### src/rtl/bcd_sum_display_if.sv
// rtl/bcd_sum_display_if.sv - valid/ready channel carrying a packed BCD sum
//
// Purpose : groups the sum handshake between the BCD adder (master) and the
//           display block (slave).
// Signals : sum_in    [7:0] packed BCD sum, [7:4] tens, [3:0] units
//           sum_valid       sum_in is valid this cycle
//           sum_ready       consumer can accept sum_in this cycle
interface bcd_sum_display_if;
    logic [7:0] sum_in;
    logic       sum_valid;
    logic       sum_ready;

    modport master (
        output sum_in,
        output sum_valid,
        input  sum_ready
    );

    modport slave (
        input  sum_in,
        input  sum_valid,
        output sum_ready
    );
endinterface

### src/rtl/bcd_sum_display.sv
// rtl/bcd_sum_display.sv - captures a packed BCD sum and scans it onto two 7-segment digits
//
// Purpose : accepts an 8-bit packed BCD sum over a valid/ready channel, holds
//           it, and time-multiplexes its two digits onto a 7-segment display.
//           Non-BCD values raise err and show the E glyph.
// Ports   : clk              system clock, rising edge
//           reset            synchronous, active-high reset
//           sum_if (slave)   sum_in / sum_valid / sum_ready handshake
//           seg    [6:0]     segments {g,f,e,d,c,b,a}
//           an     [1:0]     one-hot digit enables, an[0] units, an[1] tens
//           err              held value is not valid BCD
// Params  : REFRESH_DIV      cycles each digit stays lit (>= 2)
//           SEG_ACTIVE_LOW   1 = seg/an inverted at the pins
// Macro   : LEADING_ZERO_BLANK_EN - when defined, a zero tens digit of a
//           valid value is shown blank (its enable stays lit).
module bcd_sum_display #(
    parameter int REFRESH_DIV    = 1000,
    parameter bit SEG_ACTIVE_LOW = 1'b1
) (
    input  logic                      clk,
    input  logic                      reset,
    bcd_sum_display_if.slave          sum_if,
    output logic [6:0]                seg,
    output logic [1:0]                an,
    output logic                      err
);

    localparam int             CNT_W    = (REFRESH_DIV > 2) ? $clog2(REFRESH_DIV) : 1;
    localparam logic [CNT_W-1:0] CNT_LAST = CNT_W'(REFRESH_DIV - 1);

    localparam logic [6:0] GLYPH_E     = 7'b1111001;
    localparam logic [6:0] GLYPH_BLANK = 7'b0000000;

    typedef enum logic [1:0] {
        ST_IDLE,
        ST_LOAD,
        ST_SHOW
    } state_t;

    state_t           state_q;
    logic [7:0]       cap_q;
    logic [7:0]       held_q;
    logic [CNT_W-1:0] cnt_q;
    logic             sel_q;      // 0 = units, 1 = tens
    logic             ready_q;
    logic             err_q;
    logic [6:0]       seg_q;      // logical polarity, 1 = lit
    logic [1:0]       an_q;       // logical polarity, 1 = lit

    logic             handshake;
    logic             wrap;
    logic [CNT_W-1:0] cnt_d;
    logic             sel_d;
    logic [6:0]       show_glyph_d;
    logic [6:0]       load_glyph_d;

    function automatic logic [6:0] digit_glyph(input logic [3:0] d);
        logic [6:0] g;
        case (d)
            4'd0:    g = 7'b0111111;
            4'd1:    g = 7'b0000110;
            4'd2:    g = 7'b1011011;
            4'd3:    g = 7'b1001111;
            4'd4:    g = 7'b1100110;
            4'd5:    g = 7'b1101101;
            4'd6:    g = 7'b1111101;
            4'd7:    g = 7'b0000111;
            4'd8:    g = 7'b1111111;
            4'd9:    g = 7'b1101111;
            default: g = GLYPH_E;
        endcase
        return g;
    endfunction

    function automatic logic bcd_error(input logic [7:0] v);
        return (v[3:0] > 4'd9) || (v[7:4] > 4'd9) || (v[7:5] != 3'd0);
    endfunction

    // Glyph for one slot of value v. A tens nibble in 2..9 is legal BCD but
    // outside the adder's range, so the whole value is marked bad: both
    // digits show E. A nibble above 9 only poisons its own digit.
    function automatic logic [6:0] slot_glyph(input logic [7:0] v, input logic tens_slot);
        logic       range_bad;
        logic [6:0] g;
        range_bad = (v[7:5] != 3'd0) && (v[7:4] <= 4'd9);
        if (!tens_slot) begin
            g = range_bad ? GLYPH_E : digit_glyph(v[3:0]);
        end else begin
            g = range_bad ? GLYPH_E : digit_glyph(v[7:4]);
`ifdef LEADING_ZERO_BLANK_EN
            if ((v[7:4] == 4'd0) && !bcd_error(v)) begin
                g = GLYPH_BLANK;
            end
`endif
        end
        return g;
    endfunction

    assign handshake = sum_if.sum_valid && ready_q;
    assign wrap      = (cnt_q == CNT_LAST);
    assign cnt_d     = wrap ? '0 : cnt_q + 1'b1;
    assign sel_d     = wrap ? ~sel_q : sel_q;

    // seg is registered from the select value it will sit beside, so seg and
    // an always switch on the same edge.
    assign show_glyph_d = slot_glyph(held_q, sel_d);
    // The first SHOW cycle displays the freshly captured value, so LOAD
    // renders the units glyph straight from the capture register.
    assign load_glyph_d = slot_glyph(cap_q, 1'b0);

    always_ff @(posedge clk) begin
        if (reset) begin
            state_q <= ST_IDLE;
            cap_q   <= 8'h00;
            held_q  <= 8'h00;
            cnt_q   <= '0;
            sel_q   <= 1'b0;
            ready_q <= 1'b0;
            err_q   <= 1'b0;
            seg_q   <= GLYPH_BLANK;
            an_q    <= 2'b00;
        end else begin
            case (state_q)
                ST_IDLE: begin
                    ready_q <= 1'b1;
                    seg_q   <= GLYPH_BLANK;
                    an_q    <= 2'b00;
                    if (handshake) begin
                        cap_q   <= sum_if.sum_in;
                        ready_q <= 1'b0;
                        state_q <= ST_LOAD;
                    end
                end

                ST_LOAD: begin
                    held_q  <= cap_q;
                    err_q   <= bcd_error(cap_q);
                    cnt_q   <= '0;
                    sel_q   <= 1'b0;
                    seg_q   <= load_glyph_d;
                    an_q    <= 2'b01;
                    ready_q <= 1'b1;
                    state_q <= ST_SHOW;
                end

                ST_SHOW: begin
                    if (handshake) begin
                        // Any wrap due this cycle is dropped; LOAD restarts
                        // the scan on the units digit.
                        cap_q   <= sum_if.sum_in;
                        ready_q <= 1'b0;
                        state_q <= ST_LOAD;
                    end else begin
                        cnt_q   <= cnt_d;
                        sel_q   <= sel_d;
                        seg_q   <= show_glyph_d;
                        an_q    <= sel_d ? 2'b10 : 2'b01;
                        ready_q <= 1'b1;
                    end
                end

                default: begin
                    state_q <= ST_IDLE;
                    ready_q <= 1'b0;
                end
            endcase
        end
    end

    assign sum_if.sum_ready = ready_q;
    assign err              = err_q;
    assign seg              = SEG_ACTIVE_LOW ? ~seg_q : seg_q;
    assign an               = SEG_ACTIVE_LOW ? ~an_q  : an_q;

endmodule

### src/flat_wrapper.sv
// flat-port wrapper written by rule: the top's interface ports become plain ports
module bcd_sum_display_flat 
#(
    parameter int REFRESH_DIV    = 1000,
    parameter bit SEG_ACTIVE_LOW = 1'b1
)
  (clk, reset, seg, an, err, sum_if_sum_in, sum_if_sum_valid, sum_if_sum_ready);
  bcd_sum_display_if sum_if_i ();
  input  logic clk;
  input  logic reset;
  output logic [6:0] seg;
  output logic [1:0] an;
  output logic err;
  input wire logic [$bits(sum_if_i.sum_in)-1:0] sum_if_sum_in;
  input wire logic [$bits(sum_if_i.sum_valid)-1:0] sum_if_sum_valid;
  output wire logic [$bits(sum_if_i.sum_ready)-1:0] sum_if_sum_ready;
  assign sum_if_i.sum_in = sum_if_sum_in;
  assign sum_if_i.sum_valid = sum_if_sum_valid;
  assign sum_if_sum_ready = sum_if_i.sum_ready;
  bcd_sum_display #(.REFRESH_DIV(REFRESH_DIV), .SEG_ACTIVE_LOW(SEG_ACTIVE_LOW)) u_core (.clk(clk), .reset(reset), .sum_if(sum_if_i), .seg(seg), .an(an), .err(err));
endmodule
### config.mk
export PLATFORM = ihp-sg13g2
export DESIGN_NAME = bcd_sum_display_flat
export DESIGN_NICKNAME = d
export VERILOG_FILES = /design/src/rtl/bcd_sum_display_if.sv /design/src/rtl/bcd_sum_display.sv /design/src/flat_wrapper.sv
export SDC_FILE = /design/constraint.sdc
export NUM_CORES = 1
export LEC_CHECK = 0
export BUFFER_PORTS_ARGS = -buffer_cell sg13g2_buf_2
export CORE_MARGIN = 30
export CORE_UTILIZATION = 48
export CTS_CLUSTER_SIZE = 6
export DETAILED_ROUTE_END_ITERATION = 6
export PLACE_DENSITY = 0.68
export SKIP_LAST_GASP = 1
export SYNTH_ARGS = -nofsm -noshare
export SYNTH_HDL_FRONTEND = slang
export SYNTH_SLANG_ARGS = --single-unit
### constraint.sdc
create_clock -name clk -period 4.2 [get_ports clk]
set_input_delay 0.21 -clock clk [delete_from_list [all_inputs] [get_ports clk]]
set_output_delay 0.21 -clock clk [all_outputs]
set_load 0.01 [all_outputs]
==> results.toml, run 1 <==
[outcome]
status = "finished, violations left"
violations = "max-fanout violations"

[cts]
h-tree-depth = 4
cts_hold_buf = 0
clkSinkCount = 61
cts_buffers = 17
cts_resized = 0
post_cts.repair.setup_buffers = 0
cts_tree = "done"
clk_latency_ps = 330
clk_pin_slew_ps = 30
cts-root-buf = "buf_4"
clock_path_buffers = 2

[timing]
fin_skew_ps = 3.724
report.final.hold_viol_count = 0
setup_viol = 0
timing.final.crit_share = 0.3521
max_freq_mhz = 676.3
fanout_violations = 1
tns_ps = 0
finalMaxSlewViolations = 0
slew_headroom = 0.8528
rsz0062_at_grt = "false"
period_needed_ps = 1479
worstMarginPinSlew_ps = 369.1

[finish]
layout.cells.non_filler = 434
antenna_cells = 0
drive_gt1_frac = 0.09447
syn_to_final_growth_pct = 19.18
final_nets = 444

[flow_run]
cap_violations = 0

[min_path]
holdCritPathClass = "in -> reg"
hp-start = "sum_if_sum_in[5]"

[route]
drt.antenna.violating_nets = 0
route.detailed.drc = 0
dr_wl_metal4_um = 131
wl_per_cell_um = 20.42
first_iter_violations = 96
drt-metal2-wl_um = 4662
metal3_length_um = 4070
vias = 2385
routed_via_density = 5.495
wirelength_um = 8864
dr.pass1.iters = 5

[critical_path]
cp-start-kind = "flip-flop"
crit_arrival_ps = 1690
path_max_fanout = 8
crit_buf_inv = 1
critPathKind = "reg -> reg"
cp_cell_sequence = "nor2b_1 > buf_1 > mux2_1 > nor2_1 > nand3_1 > a21o_1"
cpMaxStageDelayCell = "buf_1"
critPathLaunch = "u_core.state_q[0]"
end_kind = "flip-flop"
r2r-start = "u_core.state_q[0]"
crit_family = "simple AND/OR/NAND/NOR gates"
crit_required_ps = 4410
critPathMaxStageDelay_ps = 230

[die]
rows = 28
tapCellCount = 0
core_um2 = 11330
pin_count = 22
die_area_um2 = 28040
die_w_um = 167.5
initial_utilization = 0.4893
die_y_um = 167.5

[global_route]
grt_overflow = 0
grt_pass1_vias = 2564
antenna_found_initial = 0
grt_pass1_wl_um = 14650
grt_max_degree = 17
grt.total_usage = 0.04571

[synthesis]
synth_ff_type = "dfrbpq_1"
synth_area_leaders = "dfrbpq_1 54%, mux2_1 5.9%, nand2_1 5.5%, o21ai_1 5.4%, inv_1 3.8%"
synth_cell_types = 27
syn_area_per_cell_um2 = 16.85
netlist_area_um2 = 5543
ys_seq_elements = 61
synth_top_area_frac = 0.5391
seq_area_frac_synth = 0.5391
netlist_instances = 329
yosys.area.top_type = "dfrbpq_1"
ys_warn_count = 1

[placement]
gp_congestion = 0.4888
hpwlAfterDp_um = 6932
io_buffers = 21
dp.cells = 414

[pwr]
vdd_drop_max_mv = 1.486
power.leakage_nw = 325.3
p_per_area_nw_per_um2 = 197.0
through the flow:
stage | power (mW) | setup WS (ps) | hold WS, ps | util | instance area, um^2
finish | 1.302 | 2721 | 46.60 | 0.5831 | 6606
global route | 1.343 | 2555 | 27.11 | 0.5831 | 6606
CTS | 1.311 | 2702 | 34.57 | 0.5831 | 6606
detailed placement | 0.8593 | 2716 | 295.8 | 0.5471 | 6198
global placement | 0.8585 | 2746 | 293.2 | 0.5471 | 6198
floorplan | 0.8395 | 2671 | 277.6 | - | 5978
cell type report:
cell class                 instances  area [um^2]
fill                             613         4723
sequential                        61         2988
multi-input combinational        217         2255
tie                               61        442.7
clock buffer                      17        391.9
timing repair buffer              36        299.4
inverter                          39        212.3
clock inverter                     3        16.33
synth_stat cells (4+ instances only):
cell       n
nand2b_1   7
nand3_1    7
a22oi_1    7
nor3_1     8
nor2b_1    7
a21oi_1   12
nor2_1    19
o21ai_1   33
buf_1     11
xnor2_1    9
nand3b_1   4
nand2_1   42
or2_1      4
a221oi_1   8
dfrbpq_1  61
and2_1     6
inv_1     39
a21o_1    16
mux2_1    18
path summary, 6_finish.rpt:
check	end	slack, ps	depth (start not counted)
hold / removal	u_core.cap_q[5]	50	3
setup reg to reg	flip-flop	2720	6
setup / recovery	flip-flop	2720	6
hold reg to reg	u_core.an_q[1]	300	2
worst min-delay path: cells and delay by family:
family | cells | cell delay, ps
buffers and inverters | 1 | 60
AO/OA/AOI/OAI | 1 | 50
AND/OR/NAND/NOR | 1 | 30
placed cells by master (no fill, tap or decap):
master / instances
buf_4: 1
mux2_2: 2
a21o_1: 16
nor4_1: 2
nand3b_1: 4
xnor2_1: 9
nor2_1: 19
nor2b_1: 7
nor3_1: 8
buf_2: 21
nand2b_1: 7
a221oi_1: 8
and2_1: 6
and3_1: 2
o21ai_1: 33
nand2_1: 42
buf_1: 15
buf_8: 16
nand4_1: 1
inv_1: 42
a22oi_1: 7
and4_1: 1
or3_1: 1
or2_1: 4
dfrbpq_1: 61
mux2_1: 18
nor4_2: 1
nand3_1: 7
a21oi_1: 12
tiehi: 61
metal layers:
layer | vias up | global-route usage | share of wire
Metal1 | 1312 | - | -
Metal2 | 1041 | 0.1088 | 0.53
Metal3 | 32 | 0.07728 | 0.46
Metal4 | 0 | 0 | 0.015
Metal5 | - | 0 | 0
cells by family (layout without fill, tap and decap cells):
family          count (synthesis)  after routing  share of synthesized area
mux                            20             20                    0.06612
xor+xnor                        9              9                    0.02357
other cells                     1             61                   0.001309
compound gates                 76             76                     0.1450
buf+inv                        50             95                    0.05270
flops                          61             61                     0.5391
simple gates                  112            112                     0.1722
report_power, final:
group | switching [mW] | internal, mW
registers | 0.00634 | 0.786
logic | 0.0370 | 0.0229
clock network | 0.160 | 0.288
total | 0.204 | 1.10
Note: power is estimated with default switching activity, not from simulation.
==> run 2: changes to the inputs <==
--- a/config.mk
+++ b/config.mk
@@ -5,6 +5,7 @@
 export SDC_FILE = /design/constraint.sdc
 export NUM_CORES = 1
 export LEC_CHECK = 0
+export ABC_AREA = 1
 export BUFFER_PORTS_ARGS = -buffer_cell sg13g2_buf_2
 export CORE_MARGIN = 30
 export CORE_UTILIZATION = 48
==> constraint.sdc (replaced) <==
create_clock -name clk -period 1.4 [get_ports clk]
set_input_delay 0.07 -clock clk [delete_from_list [all_inputs] [get_ports clk]]
set_output_delay 0.07 -clock clk [all_outputs]
set_load 0.01 [all_outputs]
==> run 2 against run 1 <==
Compared with the run above:
- the flow still finishes with violations (max-fanout violations)
- sequential power grew to 3.1 times the previous value
- first-iteration DRC count is 8.3% higher
- worst hold slack better by 18 ps
- wire length is 0.85% lower
- sequential share of layout area is 0.23 points higher
- combinational power grew to 4.5 times the previous value
- fmax is 17% higher
- critical path type unchanged
==> results.toml, run 2 <==
[route]
dr_wl_metal4_um = 138
drt-metal2-wl_um = 4821
route.detailed.drc = 0
wl_per_cell_um = 19.49
metal3_length_um = 3809
routed_via_density = 5.339
first_iter_violations = 104
vias = 2408
dr.pass1.iters = 4
wirelength_um = 8789
drt.antenna.violating_nets = 0

[die]
die_y_um = 165.5
die_w_um = 165.5
initial_utilization = 0.4981
die_area_um2 = 27390
tapCellCount = 0
rows = 27
core_um2 = 10730
pin_count = 22

[global_route]
grt_pass1_wl_um = 14540
grt_pass1_vias = 2507
grt_max_degree = 17
grt.total_usage = 0.04814
antenna_found_initial = 0
grt_overflow = 0

[finish]
drive_gt1_frac = 0.1596
final_nets = 461
syn_to_final_growth_pct = 23.09
antenna_cells = 0
layout.cells.non_filler = 451
layout_commonest_cell = "tiehi"
final_cell_mix = "61 x tiehi, 60 x dfrbpq_1, 48 x inv_1"
fin_util = 0.6131

[placement]
dp.cells = 422
gp_congestion = 0.4912
hpwlAfterDp_um = 6917
io_buffers = 21

[synthesis]
synth_top_area_frac = 0.5593
synth_area_leaders = "dfrbpq_1 56%, a21oi_1 7.5%, nand2_1 5.2%, inv_1 4.7%, nor2_1 3.9%"
synth_ff_type = "dfrbpq_1"
netlist_area_um2 = 5343
synth_cell_types = 29
syn_area_per_cell_um2 = 16.05
seq_area_frac_synth = 0.5593
ys_warn_count = 1
ys_seq_elements = 61
synth_common_cells = "61 x dfrbpq_1, 46 x inv_1, 44 x a21oi_1"
yosys.area.top_type = "dfrbpq_1"
post-synth-top-count-cell = "dfrbpq_1"
netlist_instances = 333

[pwr]
power.leakage_nw = 291.5
vdd_drop_max_mv = 7.008
power_mw = 4.061
p_per_area_nw_per_um2 = 617.4

[critical_path]
cp-start-kind = "flip-flop"
crit_arrival_ps = 1470
crit_required_ps = 1610
critPathKind = "reg -> reg"
path_max_fanout = 4
end_kind = "flip-flop"

[timing]
rsz0062_at_grt = "false"
fanout_violations = 1
setup_viol = 0
slew_headroom = 0.8810
period_needed_ps = 1260
whs_ps = 64.70
max_freq_mhz = 793.6
tns_ps = 0
report.final.hold_viol_count = 0
finalMaxSlewViolations = 0
timing.final.crit_share = 0.9000
fin_skew_ps = 3.872
worstMarginPinSlew_ps = 298.4

[cts]
cts_buffers = 17
post_cts.repair.setup_buffers = 0
h-tree-depth = 4
clk_pin_slew_ps = 30
clkSinkCount = 61
clock_path_buffers = 2
clk_latency_ps = 330
cts-root-buf = "buf_4"
cts_tree = "done"

[flow_run]
cap_violations = 0

[outcome]
violations = "max-fanout violations"
status = "finished, violations left"

[min_path]
holdCritPathClass = "in -> reg"
==> run 2: final cells by class <==
type,count,area [um^2]
Clock buffer,17,391.9
Tie cell,61,442.7
Timing Repair Buffer,44,442.7
Fill cell,568,4151
Clock inverter,3,16.33
Sequential cell,61,2990
Multi-Input combinational cell,215,2005
Inverter,50,288.5
==> run 2: final timing paths <==
kind               startpoint                       to  slack, ps  cells after the start
max           u_core.cnt_q[0]          u_core.cnt_q[9]        140                     11
max reg2reg   u_core.cnt_q[0]          u_core.cnt_q[9]        140                     11
min          sum_if_sum_valid  u_core.sum_if.sum_ready         60                      4
min reg2reg   u_core.cnt_q[6]          u_core.cnt_q[6]        310                      2
==> run 2: power breakdown <==
part           switching (mW)  internal (mW)
clock                   0.468          0.864
sequential             0.0272           2.43
combinational           0.166          0.103
==> run 2: through the flow <==
stage          cell area, um^2  worst slack [ps]
2_1_floorplan             5779             320.1
3_3_place_gp              5989             138.0
3_5_place_dp              5989             79.90
5_1_grt                   6577             25.60
6_report                  6577             140.0
4_1_cts                   6545             60.42
==> run 2: repair_timing <==
item                                    in CTS  in global routing
gates resized for setup                      0                  7
endpoints found under the hold margin        8                  0
hold buffers                                 9                  0
endpoints found under the setup margin       0                 11
==> run 2: kinds of logic after synthesis <==
| kind of cell | after synthesis | share of synthesized area |
|---|---|---|
| AND/OR/NAND/NOR | 128 | 0.2041 |
| AO/OA/AOI/OAI | 82 | 0.1521 |
| flip-flops | 61 | 0.5593 |
| buffers and inverters | 56 | 0.06961 |
| XOR/XNOR | 5 | 0.01358 |
| other | 1 | 0.001358 |
==> run 2: routing by layer <==
metal | part of all wire | vias up | GRT usage
Metal3 | 0.43 | 48 | 0.07547
Metal2 | 0.55 | 1037 | 0.1223
Metal4 | 0.016 | 6 | 0
Metal1 | - | 1317 | -
Metal5 | 0.0023 | - | 0
==> run 2: critical path, stage by stage, from the launching register on <==
cell      delay [ps]
dfrbpq_1         220
nand2_2          100
nor2_2            70
nand2_1           90
nor3_1           200
nand2_2           90
nor2b_2          100
nand2_2           80
inv_2             40
nand2_1           60
nor2_1            60
nor2_1            40
